$ cat src/rtl/next_pc_if.sv
// Fetch request bus between the next-PC unit and instruction memory:
// the requested address, its valid/ready handshake and the front-end flush.
interface next_pc_if;
  logic [31:0] pc;
  logic [31:0] pc_plus4;
  logic        pc_valid;
  logic        if_ready;
  logic        flush;

  modport master (
    output pc,
    output pc_plus4,
    output pc_valid,
    output flush,
    input  if_ready
  );

  modport slave (
    input  pc,
    input  pc_plus4,
    input  pc_valid,
    input  flush,
    output if_ready
  );
endinterface

$ cat src/rtl/next_pc_unit.sv
// Fetch program counter: sequential advance, branch/jump/jr redirects and IF/ID flush.
// Define DELAY_SLOT_EN for MIPS delay slots (redirect deferred one fetch, no flush).
module next_pc_unit #(
  parameter logic [31:0] RESET_PC = 32'h0000_0000
) (
  input  logic               clk,
  input  logic               rst,
  input  logic               stall,
  input  logic               branch_taken,
  input  logic signed [29:0] imm30,
  input  logic [31:0]        br_base,
  input  logic               jump,
  input  logic [25:0]        jump_target,
  input  logic               jr,
  input  logic [31:0]        jr_addr,
  next_pc_if.master          bus
);

  typedef enum logic [1:0] {
    BOOT    = 2'd0,
`ifdef DELAY_SLOT_EN
    PENDING = 2'd2,
`endif
    RUN     = 2'd1
  } state_t;

  state_t      state_q, state_d;
  logic [29:0] pc_w, pc_d;
  logic [29:0] target;
  logic        redirect;
  logic        accept;
  logic        unused;

  // Word-address branch target; the offset is two's complement and wraps mod 2^30.
  function automatic logic [29:0] branch_word(input logic [29:0] base,
                                              input logic signed [29:0] off);
    return base + $unsigned(off);
  endfunction

  assign redirect = jr | jump | branch_taken;
  assign unused   = ^{jr_addr[1:0], br_base[1:0]};

  always_comb begin
    target = branch_word(br_base[31:2], imm30);
    if (jr)
      target = jr_addr[31:2];
    else if (jump)
      target = {br_base[31:28], jump_target};
  end

  assign bus.pc_valid = (state_q != BOOT);
  assign bus.pc       = {pc_w, 2'b00};
  assign bus.pc_plus4 = {pc_w + 30'd1, 2'b00};
  assign accept       = bus.pc_valid & bus.if_ready & ~stall;

`ifdef DELAY_SLOT_EN
  logic [29:0] pend_w, pend_d;

  assign bus.flush = 1'b0;

  always_comb begin
    state_d = state_q;
    pc_d    = pc_w;
    pend_d  = pend_w;
    case (state_q)
      BOOT: state_d = RUN;
      RUN: begin
        if (accept)
          pc_d = pc_w + 30'd1;
        if (redirect) begin
          pend_d  = target;
          state_d = PENDING;
        end
      end
      // The delay slot fetch is the accept that releases the deferred target.
      PENDING: begin
        if (accept) begin
          pc_d    = pend_w;
          state_d = RUN;
        end
      end
      default: state_d = BOOT;
    endcase
  end

  always_ff @(posedge clk or posedge rst) begin
    if (rst) begin
      state_q <= BOOT;
      pc_w    <= RESET_PC[31:2];
      pend_w  <= '0;
    end else begin
      state_q <= state_d;
      pc_w    <= pc_d;
      pend_w  <= pend_d;
    end
  end
`else
  logic flush_q, flush_d;

  assign bus.flush = flush_q;

  always_comb begin
    state_d = state_q;
    pc_d    = pc_w;
    flush_d = 1'b0;
    case (state_q)
      BOOT: state_d = RUN;
      // Redirect wins over stall and if_ready so a resolved branch is never lost.
      RUN: begin
        if (redirect) begin
          pc_d    = target;
          flush_d = 1'b1;
        end else if (accept) begin
          pc_d = pc_w + 30'd1;
        end
      end
      default: state_d = BOOT;
    endcase
  end

  always_ff @(posedge clk or posedge rst) begin
    if (rst) begin
      state_q <= BOOT;
      pc_w    <= RESET_PC[31:2];
      flush_q <= 1'b0;
    end else begin
      state_q <= state_d;
      pc_w    <= pc_d;
      flush_q <= flush_d;
    end
  end
`endif

endmodule

$ cat src/flat_wrapper.sv
// flat-port wrapper written by rule: the top's interface ports become plain ports
module next_pc_unit_flat 
#(
  parameter logic [31:0] RESET_PC = 32'h0000_0000
)
  (clk, rst, stall, branch_taken, imm30, br_base, jump, jump_target, jr, jr_addr, bus_pc, bus_pc_plus4, bus_pc_valid, bus_flush, bus_if_ready);
  next_pc_if bus_i ();
  input  logic clk;
  input  logic rst;
  input  logic stall;
  input  logic branch_taken;
  input  logic signed [29:0] imm30;
  input  logic [31:0] br_base;
  input  logic jump;
  input  logic [25:0] jump_target;
  input  logic jr;
  input  logic [31:0] jr_addr;
  output wire logic [$bits(bus_i.pc)-1:0] bus_pc;
  output wire logic [$bits(bus_i.pc_plus4)-1:0] bus_pc_plus4;
  output wire logic [$bits(bus_i.pc_valid)-1:0] bus_pc_valid;
  output wire logic [$bits(bus_i.flush)-1:0] bus_flush;
  input wire logic [$bits(bus_i.if_ready)-1:0] bus_if_ready;
  assign bus_pc = bus_i.pc;
  assign bus_pc_plus4 = bus_i.pc_plus4;
  assign bus_pc_valid = bus_i.pc_valid;
  assign bus_flush = bus_i.flush;
  assign bus_i.if_ready = bus_if_ready;
  next_pc_unit #(.RESET_PC(RESET_PC)) u_core (.clk(clk), .rst(rst), .stall(stall), .branch_taken(branch_taken), .imm30(imm30), .br_base(br_base), .jump(jump), .jump_target(jump_target), .jr(jr), .jr_addr(jr_addr), .bus(bus_i));
endmodule
$ cat config.mk
export PLATFORM = asap7
export DESIGN_NAME = next_pc_unit_flat
export DESIGN_NICKNAME = d
export VERILOG_FILES = /design/src/rtl/next_pc_if.sv /design/src/rtl/next_pc_unit.sv /design/src/flat_wrapper.sv
export SDC_FILE = /design/constraint.sdc
export NUM_CORES = 1
export LEC_CHECK = 0
export ABC_AREA = 1
export BUFFER_PORTS_ARGS = -buffer_cell BUFx2_ASAP7_75t_R
export CAP_MARGIN = 20
export CORE_MARGIN = 1
export CORE_UTILIZATION = 56
export CORNER = BC
export DETAILED_ROUTE_END_ITERATION = 10
export GPL_TIMING_DRIVEN = 0
export MAX_ROUTING_LAYER = M5
export PLACE_DENSITY = 0.84
export SLEW_MARGIN = 40
export SYNTH_ARGS = -nofsm -noshare
export SYNTH_HDL_FRONTEND = slang
export SYNTH_SLANG_ARGS = --single-unit
export TNS_END_PERCENT = 10
$ cat constraint.sdc
# times in ps, capacitances in fF
create_clock -name clk -period 290 [get_ports clk]
set_clock_uncertainty 5 [all_clocks]
set_input_delay 0 -clock clk [delete_from_list [all_inputs] [get_ports clk]]
set_output_delay 0 -clock clk [all_outputs]
set_load 5 [all_outputs]
# --- Yosys cells after proc, flatten, opt, wreduce, memory -nomap -nowiden ---
# Cells that the tools add are included.
word_totals:
  register_bits: 33
  output_inout_bits: 66
  inputBits: 127
  elab_cells: 22
classes:
  n_addsub: 2
  reduce_logical: 4
  n_eq_ne: 1
  muxes: 7
  n_bitwise: 5
ops:
  columns: ["operator", "count"]
  rows:
  - ["30-bit 2-to-1 mux", 4]
  - ["30-bit by 1-bit adder with 30-bit output, second input constant", 1]
  - ["30-bit adder", 1]
  - ["2-bit one-hot mux with 2 select lines", 1]
  - ["2-bit nonzero test", 2]
  - ["1-bit AND", 2]
  - ["2-bit by 1-bit == test with 1-bit output, second input constant", 1]
  - ["2-bit zero test", 1]
  - ["1-bit 2-to-1 mux", 2]
  - ["1-bit OR", 2]
  - ["2-bit AND reduction", 1]
  - ["1-bit inverter", 1]

# --- Longest topological paths before layout ---
# Gate-level depths: netlist of run 1.
depth:
  word_depth: 5
  mapped_depth: 13
  ltp_nobuf: 12

# --- Worst setup path before layout of run 1 ---
# No wires, ideal clock.
synth_path:
  path_kind: "register to register"
  startpoint: "register u_core.pc_w[0]"
  endpoint: "register u_core.pc_w[25]"
  stages_incl_launch_ff: 12
  slack_ps: 16.1
  required_ps: 269.9
  path_buffers: 0
  t_arrival_ps: 253.8
  setup_ps: 15.1
  synth_period_minus_slack_ps: 273.9
  path_cell_list: "DFFASRHQNx1 > NOR2x2 > NAND2x2 > NOR2x2 > NAND3x2 > NOR2x2 > NAND2x2 > NOR2x2 > AND2x4 > XOR2x2 > OAI21x1 > OAI21x1"
synth_via:
  elab_chain_cells: 3
synth_rtl:
  columns: ["item", "line_no", "text"]
  rows:
  - ["from (decl)", "next_pc_unit.sv:28", "logic [29:0] pc_w, pc_d;"]
  - ["from (signal assigned)", "next_pc_unit.sv:124", "pc_w <= RESET_PC[31:2];"]
  - ["from (signal assigned)", "next_pc_unit.sv:128", "pc_w <= pc_d;"]
  - ["30-bit by 1-bit adder with 30-bit output", null, null]
  - ["via bus_pc_plus4[27]", "flat_wrapper.sv:19", "output wire logic [$bits(bus_i.pc_plus4)-1:0] bus_pc_plus4;"]
  - ["30-bit 2-to-1 mux", "next_pc_unit.sv:113", "end else if (accept) begin"]
  - ["30-bit 2-to-1 mux", "next_pc_unit.sv:110", "if (redirect) begin"]
# The timed path passes the listed nets, and every way through them passes these cells. The select of a mux whose other input is x is not followed.
# A chain may end at the register's enable or synchronous reset.

# --- Worst setup path in the final report of run 1 ---
layout_path:
  startpoint: "register u_core.pc_w[0]"
  endpoint: "output bus_pc_plus4[27]"
layout_via:
  elab_chain_cells: 1
layout_rtl:
  columns: ["item", "line_no", "text"]
  rows:
  - ["30-bit by 1-bit adder with 30-bit output", "next_pc_unit.sv:53", "assign bus.pc_plus4 = {pc_w + 30'd1, 2'b00};"]
  - ["to (decl)", "flat_wrapper.sv:19", null]
# Every way passes these cells.

==> results of run 1 <==
through the flow:
| stage | setup slack, ps | setup TNS (ps) | instances |
|---|---|---|---|
| final | 6.960 | 0 | 1279 |
| after global routing | -1.639 | -1.639 | 1279 |
| after CTS | 2.224 | 0 | 1274 |
| after floorplan | 16.10 | 0 | 875 |
| after detailed placement | 27.76 | 0 | 1155 |
| after global placement | 30.05 | 0 | 1153 |
registers in the layout, summed over array words and instances, names as in the netlist:
signal / count
u_core.pc_w: 30
u_core.state_q: 1
u_core.bus.flush: 1
power by group:
group	switching [uW]	total [uW]	internal, uW
clock network	58.1	130	72.1
registers	28.3	201	173
logic	489	838	349
total	576	1170	594
path summary, 6_finish.rpt:
kind / cells past startpoint / from / endpoint / slack, ps
setup / recovery: 10 / u_core.pc_w[0] / bus_pc_plus4[27] / 7
hold / removal: 5 / br_base[28] / u_core.pc_w[26] / 1
setup reg to reg: 12 / u_core.pc_w[0] / u_core.pc_w[25] / 23
hold reg to reg: 1 / u_core.pc_w[8] / u_core.pc_w[8] / 36
max in group asynchronous: 7 / rst / u_core.pc_w[7] / 236
min in group asynchronous: 6 / rst / u_core.pc_w[22] / 6
kinds of logic after synthesis:
kind of cell,synth area share [%]
xor gates and xnor gates,13.45
adders and majority gates,0.2195
other,0.09409
DFF,13.05
and+or+nand+nor,28.38
AOI/OAI and AO/OA,36.82
buffers and inverters,7.982
timing repair:
item                                    in CTS  in global routing
hold buffers                               110                  0
pin swaps                                    0                  3
hold endpoints to repair                    51                  0
endpoints found under the setup margin       1                  3
setup buffers                                2                  5
area by class of cell:
cell class,instances,area (um2)
plain buffers,28,2.347
clock buffers,7,0.8602
fillers,874,42.59
inverters,112,5.074
multi-input cells,666,73.34
flip-flops and latches,32,12.13
well taps,94,2.741
tie cells,37,1.618
repair buffers,303,22.39
metal layers:
layer / vias to the layer above / track usage, % / wire [um] / part of all wire (%)
M7: - / - / 0 / 0
M6: 0 / - / 0 / 0
M5: 0 / 3.724 / 104 / 4.3
M4: 102 / 1.868 / 234 / 9.7
M3: 603 / 28.53 / 1237 / 51
M2: 4527 / 28.99 / 841 / 35
M1: 3391 / - / - / -
placed cells by master, fill, tap and decap left out, drive strengths merged:
cell type	n
BUF	338
DFFASRHQN	32
AO21	64
TIEHI	33
AND5	2
OA21	24
AOI22	1
TIELO	4
AOI211	3
OA22	1
OAI21	102
OR2	2
OR4	2
INV	112
OAI22	9
XNOR2	18
NOR3	12
AND4	1
AO22	2
AND3	12
FA	1
NAND2	127
AOI21	100
NAND3	3
OA211	2
AND2	11
NOR2	107
XOR2	60
cell usage after synthesis, drive strengths merged:
| cell | instances | area share [%] |
|---|---|---|
| BUF | 28 | 2.5 |
| XNOR2 | 18 | 3.1 |
| NOR2 | 107 | 11 |
| AND3 | 12 | 1.1 |
| AOI22 | 1 | 0.16 |
| AO22 | 2 | 0.28 |
| OR2 | 2 | 0.19 |
| OAI21 | 102 | 13 |
| XOR2 | 60 | 10 |
| AOI211 | 3 | 0.56 |
| AND4 | 1 | 0.13 |
| AND5 | 2 | 0.25 |
| INV | 112 | 5.5 |
| NAND3 | 3 | 0.66 |
| NOR3 | 12 | 2.1 |
| TIELO | 1 | 0.047 |
| FA | 1 | 0.22 |
| OAI22 | 9 | 1.4 |
| OA22 | 1 | 0.16 |
| OR4 | 2 | 0.22 |
| NAND2 | 127 | 12 |
| DFFASRHQN | 32 | 13 |
| AO21 | 64 | 6.0 |
| AND2 | 11 | 1.1 |
| OA211 | 2 | 0.25 |
| OA21 | 24 | 2.6 |
| TIEHI | 1 | 0.047 |
| AOI21 | 100 | 13 |
worst max-delay path, cell delays in order, from the launching register on:
cell and delay (ps):
DFFASRHQNx1 50, NOR2x2 16, NAND2x2 16, NOR2x2 16
NAND3x2 19, NOR2x2 21, NAND2x2 20, NOR2x2 11
AND2x4 17, XOR2x2 25, BUFx2 20
==> flow_metrics.py, run 1 <==
metrics = {
    "sta": {
        "tightest_slew_ps": 51.88,
        "fmax_ghz": 3.533,
        "holdWs_ps": 1.140,
        "drv_slew": 0,
        "post-route-period-util_pct": 97.60,
        "hold_viol": 0,
        "relSlewSlack_pct": 83.79,
        "setup_viol": 0,
        "fin_crit_ps": 283.0,
    },
    "job": {
        "maxCapViolations": 0,
    },
    "floorplanning": {
        "num_rows": 47,
        "die_area_um2": 221.6,
        "io_pins": 193,
        "die_h_um": 14.89,
        "fp.dieW_um": 14.89,
        "start_util_pct": 57.01,
        "core_area_um2": 163.1,
    },
    "clocking": {
        "clk_path_buf_depth": 2,
        "insertion_delay_ps": 41,
        "cts.root.buffer_cell": "BUFx4",
        "cts.reportedPaths.clkPinSlew_ps": 16,
        "numCtsBuffers": 5,
        "htreeDepth": 2,
        "cts_resized": 0,
        "cts_sinks": 32,
        "cts_tree": "done",
    },
    "synthesis": {
        "ys_seq_area_share_pct": 13.05,
        "yosys_warnings": 1,
        "netlist_area_um2": 92.98,
        "postSynthAreaPerCell_um2": 0.1107,
        "syn_inst": 840,
        "ys_seq_elements": 32,
        "ys_types": 36,
    },
    "power_and_ir_drop": {
        "total_power_uw": 1169,
        "powerDensity_mw_per_mm2": 9705,
        "vdd_drop_max_mv": 3.158,
        "leakage_uw": 0.06750,
    },
    "worst_setup_path": {
        "endpoint_kind": "output port",
        "path_max_fanout": 7,
        "start_kind": "flop",
        "crit_type": "reg2out",
        "worstPathArrival_ps": 278,
        "cp.required_ps": 285,
    },
    "grt": {
        "grt_overflow": 0,
        "grt_max_degree": 14,
        "grt_pass1_vias": 8117,
        "grt_use_total_pct": 17.06,
        "grt_pass1_wl_mm": 3.855,
    },
    "route": {
        "dr_total_vias": 8623,
        "dr.pass1.iters": 4,
        "drt-wirelength-per-cell_um": 1.891,
        "drt_iter0_drc": 102,
        "drtAntennaViolNets": 0,
        "via_per_inst": 6.742,
        "drcViolationCount": 0,
        "wl_mm": 2.418,
    },
    "placement": {
        "gp_congestion": 0.6999,
        "dpl_cell_area_um2": 111.0,
        "place.port_buffers": 184,
        "post-dp-hpwl_mm": 2.029,
    },
    "run_status": {
        "status": "complete, no violations",
    },
    "layout": {
        "nNetsFinal": 1313,
        "fin_area_um2": 120.5,
        "final_util_pct": 73.89,
        "syn2layout_area_growth_pct": 29.61,
        "antennaDiodeCount": 0,
        "drive_above_1_share_pct": 40.00,
    },
    "worst_hold_path": {
        "min_path_type": "in2reg",
    },
}
Power figures use the tool's default switching activity.
==> run 2, diff against run 1 <==
--- a/config.mk
+++ b/config.mk
@@ -9,12 +9,12 @@
 export BUFFER_PORTS_ARGS = -buffer_cell BUFx2_ASAP7_75t_R
 export CAP_MARGIN = 20
 export CORE_MARGIN = 1
-export CORE_UTILIZATION = 56
+export CORE_UTILIZATION = 55
 export CORNER = BC
 export DETAILED_ROUTE_END_ITERATION = 10
 export GPL_TIMING_DRIVEN = 0
 export MAX_ROUTING_LAYER = M5
-export PLACE_DENSITY = 0.84
+export PLACE_DENSITY = 0.83
 export SLEW_MARGIN = 40
 export SYNTH_ARGS = -nofsm -noshare
 export SYNTH_HDL_FRONTEND = slang
==> flow_metrics.py, run 2 (synthesized netlist as in run 1, its figures left out) <==
metrics = {
    "power_and_ir_drop": {
        "powerDensity_mw_per_mm2": 9954,
        "vdd_drop_max_mv": 2.747,
        "leakage_uw": 0.06851,
    },
    "route": {
        "wl_m4_um": 256,
        "via_per_inst": 6.681,
        "dr.pass1.iters": 4,
        "wl_m3_mm": 1.213,
        "dr_total_vias": 8598,
        "drtAntennaViolNets": 0,
        "drt_iter0_drc": 156,
        "drt-wirelength-per-cell_um": 1.890,
        "drcViolationCount": 0,
        "wirelength_m2_um": 842,
        "wl_mm": 2.433,
    },
    "worst_setup_path": {
        "r2r_slack_ps": 22,
        "r2r-end": "u_core.pc_w[25]",
        "start_kind": "flop",
        "r2r_cells": 12,
        "cp.required_ps": 285,
        "r2r-start": "u_core.pc_w[2]",
        "endpoint_kind": "output port",
        "crit_type": "reg2out",
        "path_max_fanout": 7,
        "worstPathArrival_ps": 278,
    },
    "grt": {
        "grt_pass1_vias": 7990,
        "grt_max_degree": 14,
        "use_m3_pct": 26.82,
        "grt_pass1_wl_mm": 3.823,
        "gr-max-usage-layer": "M2",
        "grt_use_total_pct": 16.72,
        "grt_overflow": 0,
        "gr-usage-m2_pct": 28.86,
        "grt_use_m4_pct": 2.349,
    },
    "clocking": {
        "cts_sinks": 32,
        "numCtsBuffers": 5,
        "clk_path_buf_depth": 2,
        "cts_tree": "done",
        "insertion_delay_ps": 42,
        "cts.root.buffer_cell": "BUFx4",
        "htreeDepth": 2,
        "cts.reportedPaths.clkPinSlew_ps": 17,
    },
    "layout": {
        "top_register": "u_core.pc_w",
        "layout_commonest_cell": "BUFx2",
        "nNetsFinal": 1320,
        "syn2layout_area_growth_pct": 30.52,
        "mostFrequentLayoutCells": "BUFx2 (319), NAND2x1 (124), INVx1 (106)",
        "fin_area_um2": 121.3,
        "fillers": 885,
        "antennaDiodeCount": 0,
        "drive_above_1_share_pct": 40.40,
        "largest_register_ffs": 30,
    },
    "placement": {
        "dpl_cell_area_um2": 111.0,
        "gp_congestion": 0.6982,
        "post-dp-hpwl_mm": 2.027,
        "place.port_buffers": 184,
    },
    "sta": {
        "tightest_slew_ps": 50.20,
        "relSlewSlack_pct": 84.31,
        "fin_crit_ps": 282.9,
        "fmax_ghz": 3.534,
        "rsz0062_at_grt": "no",
        "setup_tns_ps": 0,
        "drv_slew": 0,
        "setup_viol": 0,
        "post-route-period-util_pct": 97.56,
        "hold_viol": 0,
    },
    "worst_hold_path": {
        "whs_path_depth": 6,
        "hold_path_end": "u_core.pc_w[5]",
        "min_path_type": "in2reg",
        "hold_start": "jump_target[5]",
    },
    "job": {
        "maxCapViolations": 0,
    },
    "run_status": {
        "status": "complete, no violations",
    },
    "floorplanning": {
        "start_util_pct": 56.53,
        "fp.dieW_um": 15.00,
        "die_h_um": 15.00,
        "die_area_um2": 225.0,
        "io_pins": 193,
        "core_area_um2": 164.5,
        "num_rows": 47,
    },
}
run 2: cell count changes in the layout (fill, tap and decap cells not counted):
cell,previous run,this run
BUFx12,0,2
BUFx3,6,14
BUFx6f,3,2
BUFx8,2,1
run 2: metrics by stage:
step,power [uW],cells,setup WS (ps),util (%),hold WS [ps]
finish,1208,1287,7.066,73.79,1.098
global route,1245,1287,1.078,73.79,1.472
CTS,1192,1276,1.387,73.19,0.5052
detailed placement,974.7,1155,29.00,67.46,8.398
global placement,967.4,1153,29.83,67.29,15.17
floorplan,801.7,875,16.10,-,1.431
run 2: worst max path at each step:
stage / start / to / slack [ps] / cells after the start
after floorplan: u_core.pc_w[0] / u_core.pc_w[25] / 16 / 11
after global placement: u_core.pc_w[0] / u_core.pc_w[25] / 30 / 11
after detailed placement: u_core.pc_w[0] / u_core.pc_w[25] / 29 / 11
after CTS: u_core.pc_w[1] / bus_pc_plus4[27] / 1 / 10
after global routing: u_core.pc_w[2] / bus_pc_plus4[27] / 1 / 10
final: u_core.pc_w[2] / bus_pc_plus4[27] / 7 / 10
run 2: cell type report:
cell class / instances / area [um2] / share of cell area [%]
Clock buffer: 8 / 1.152 / 0.9492
Inverter: 112 / 5.074 / 4.181
Tie cell: 37 / 1.618 / 1.334
Tap cell: 94 / 2.741 / 2.259
Sequential cell: 32 / 12.13 / 9.996
Timing Repair Buffer: 310 / 22.95 / 18.91
Multi-Input combinational cell: 666 / 73.34 / 60.44
Buffer: 28 / 2.347 / 1.934
run 2: power by group:
part | switching (uW) | internal [uW]
clock | 60.7 | 103
sequential | 29.6 | 173
combinational | 489 | 352
total | 580 | 628
run 2: metal layers:
layer,vias up,part of all wire (%)
M1,3406,-
M6,0,0
M4,108,11
M5,0,5.0
M2,4485,35
M7,-,0
M3,599,50
run 2: what timing repair did:
item                                   4_1_cts  5_1_grt
setup buffers                                2       11
resized for setup                            0        1
setup endpoints to repair                    2        4
hold buffers                               111        0
pin swaps                                    0        6
endpoints found under the hold margin       50        0
run 2: critical path, cell delays in order (launching register included):
cell and delay, ps:
DFFASRHQNx1 60, INVx8 9, NAND2x2 13, NOR2x2 14
NAND3x2 21, NOR2x2 23, NAND2x2 20, NOR2x2 11
AND2x4 17, XOR2x2 26, BUFx3 17
==> run 3, diff against run 2 <==
--- a/config.mk
+++ b/config.mk
@@ -8,13 +8,14 @@
 export ABC_AREA = 1
 export BUFFER_PORTS_ARGS = -buffer_cell BUFx2_ASAP7_75t_R
 export CAP_MARGIN = 20
-export CORE_MARGIN = 1
+export CORE_MARGIN = 1.2
 export CORE_UTILIZATION = 55
 export CORNER = BC
 export DETAILED_ROUTE_END_ITERATION = 10
 export GPL_TIMING_DRIVEN = 0
 export MAX_ROUTING_LAYER = M5
 export PLACE_DENSITY = 0.83
+export REMOVE_ABC_BUFFERS = 1
 export SLEW_MARGIN = 40
 export SYNTH_ARGS = -nofsm -noshare
 export SYNTH_HDL_FRONTEND = slang
==> constraint.sdc (replaced) <==
# times in ps, capacitances in fF
create_clock -name clk -period 348 [get_ports clk]
set_clock_uncertainty 5 [all_clocks]
set_input_delay 0 -clock clk [delete_from_list [all_inputs] [get_ports clk]]
set_output_delay 0 -clock clk [all_outputs]
set_load 5 [all_outputs]
==> flow_metrics.py, run 3 (synthesized netlist as in run 1, its figures left out) <==
metrics = {
    "power_and_ir_drop": {
        "pwr-share-comb_pct": 71.4,
        "powerDensity_mw_per_mm2": 8114,
        "power_frac_seq_pct": 17.9,
        "total_power_uw": 954.9,
        "swShare_pct": 49.84,
        "vdd_drop_max_mv": 2.416,
        "leakage_uw": 0.06501,
        "p_switching_uw": 475.9,
        "internal_power_uw": 479.0,
        "pwr-share-clk_pct": 10.7,
    },
    "worst_hold_path": {
        "hold_start": "br_base[28]",
        "min_path_type": "in2reg",
    },
    "clocking": {
        "insertion_delay_ps": 42,
        "htreeDepth": 2,
        "cts.root.buffer_cell": "BUFx4",
        "cts.reportedPaths.clkPinSlew_ps": 14,
        "clk_path_buf_depth": 2,
        "cts_sinks": 32,
        "cts_setup_buffers": 0,
        "numCtsBuffers": 5,
        "cts_tree": "done",
    },
    "placement": {
        "place.port_buffers": 184,
        "post-dp-hpwl_mm": 1.941,
        "gp_congestion": 0.6447,
        "dpl_cell_area_um2": 108.6,
        "dpl.cell_count": 1127,
        "pre_cts_ws_ps": -181.1,
    },
    "worst_setup_path": {
        "path_max_fanout": 30,
        "r2r_slack_ps": 37,
        "endpoint_kind": "flop",
        "crit_type": "in2reg",
        "start_kind": "input pin",
        "r2r_cells": 6,
        "cp.required_ps": 371,
        "crit_path_end": "u_core.pc_w[1]",
        "worstPathArrival_ps": 356,
        "r2r-end": "u_core.pc_w[1]",
        "r2r-start": "u_core.state_q[0]",
        "timing.critical_path.from": "jr",
    },
    "route": {
        "drcViolationCount": 0,
        "drt_iter0_drc": 101,
        "drt-wirelength-per-cell_um": 1.968,
        "via_per_inst": 6.781,
        "wl_mm": 2.450,
        "dr.pass1.iters": 4,
        "dr_total_vias": 8442,
        "drtAntennaViolNets": 0,
    },
    "layout": {
        "nNetsFinal": 1278,
        "largest_register_ffs": 30,
        "multi_input_area_um2": 73.60,
        "ff_latch_area_um2": 12.13,
        "layout_commonest_cell": "BUFx2",
        "syn2layout_area_growth_pct": 26.58,
        "instances_no_fill": 1245,
        "fin_area_um2": 117.7,
        "drive_above_1_share_pct": 38.49,
        "top_register": "u_core.pc_w",
        "fillers": 872,
        "antennaDiodeCount": 0,
        "mostFrequentLayoutCells": "BUFx2 (295), NAND2x1 (124), INVx1 (105)",
    },
    "run_status": {
        "status": "complete, no violations",
    },
    "grt": {
        "grt_overflow": 0,
        "grt_pass1_wl_mm": 3.897,
        "grt_max_degree": 35,
        "grt_use_total_pct": 16.07,
        "grt_pass1_vias": 7988,
    },
    "floorplanning": {
        "die_area_um2": 237.2,
        "num_rows": 47,
        "core_area_um2": 163.8,
        "io_pins": 193,
        "fp.dieW_um": 15.40,
        "start_util_pct": 56.77,
        "die_h_um": 15.40,
    },
    "sta": {
        "fin_crit_ps": 333.1,
        "setup_ws_ps": 14.86,
        "hold_viol": 0,
        "relSlewSlack_pct": 45.75,
        "tightest_slew_ps": 173.6,
        "setup_viol": 0,
        "fmax_ghz": 3.002,
        "drv_slew": 0,
        "rsz0062_at_grt": "no",
        "post-route-period-util_pct": 95.73,
    },
    "job": {
        "maxCapViolations": 0,
    },
}
## run 3: cell type report
type,instances,area share (%)
inverters,112,4.348
flip-flops and latches,32,10.31
multi-input cells,667,62.54
clock buffers,8,0.7061
repair buffers,295,18.40
tie cells,37,1.375
well taps,94,2.329
## run 3: per-stage QoR
step	util, %	hold WS, ps	TNS, ps
2_1_floorplan	-	1.552	-553.0
3_3_place_gp	66.14	14.81	-4221
3_5_place_dp	66.32	5.325	-4195
4_1_cts	71.81	0.7397	0
5_1_grt	71.86	3.314	0
6_report	71.86	1.623	0
## run 3: worst max-delay path, stage by stage
cell and delay, ps:
BUFx2 40, NOR2x2 44, AND2x2 58, NOR2x2 55, NOR2x2 45, INVx4 49, OA21x2 24, AO22x1 16
## run 3: metal layers
| metal | share of wire [%] | GRT usage [%] | vias up | wire length (um) |
|---|---|---|---|---|
| M5 | 5.6 | 4.393 | 0 | 136 |
| M6 | 0 | - | 0 | 0 |
| M4 | 9.6 | 1.932 | 123 | 234 |
| M2 | 35 | 27.46 | 4426 | 857 |
| M3 | 50 | 25.92 | 570 | 1222 |
| M1 | - | - | 3323 | - |
| M7 | 0 | - | - | 0 |
## run 3: worst min path at each step
stage / slack [ps] / cells past startpoint / end
global placement: 15 / 3 / u_core.pc_w[6]
floorplan: 2 / 2 / u_core.pc_w[5]
CTS: 0.7 / 6 / u_core.pc_w[5]
global route: 3 / 5 / u_core.pc_w[26]
detailed placement: 5 / 2 / u_core.pc_w[18]
finish: 2 / 5 / u_core.pc_w[26]
## run 3: repair_timing
| item | CTS | global route |
|---|---|---|
| hold endpoints to repair | 49 | 0 |
| hold buffers | 109 | 0 |
| resized for setup | 5 | 0 |
| gates cloned | 0 | 1 |
| endpoints found under the setup margin | 30 | 18 |
## run 3: power by group through the flow
stage / Combinational (uW) / Sequential, uW / Clock, uW
detailed placement: 635 / 173 / 0
floorplan: 491 / 172 / 0
CTS: 676 / 170 / 102
finish: 681 / 171 / 102
global placement: 631 / 173 / 0
global route: 707 / 173 / 107
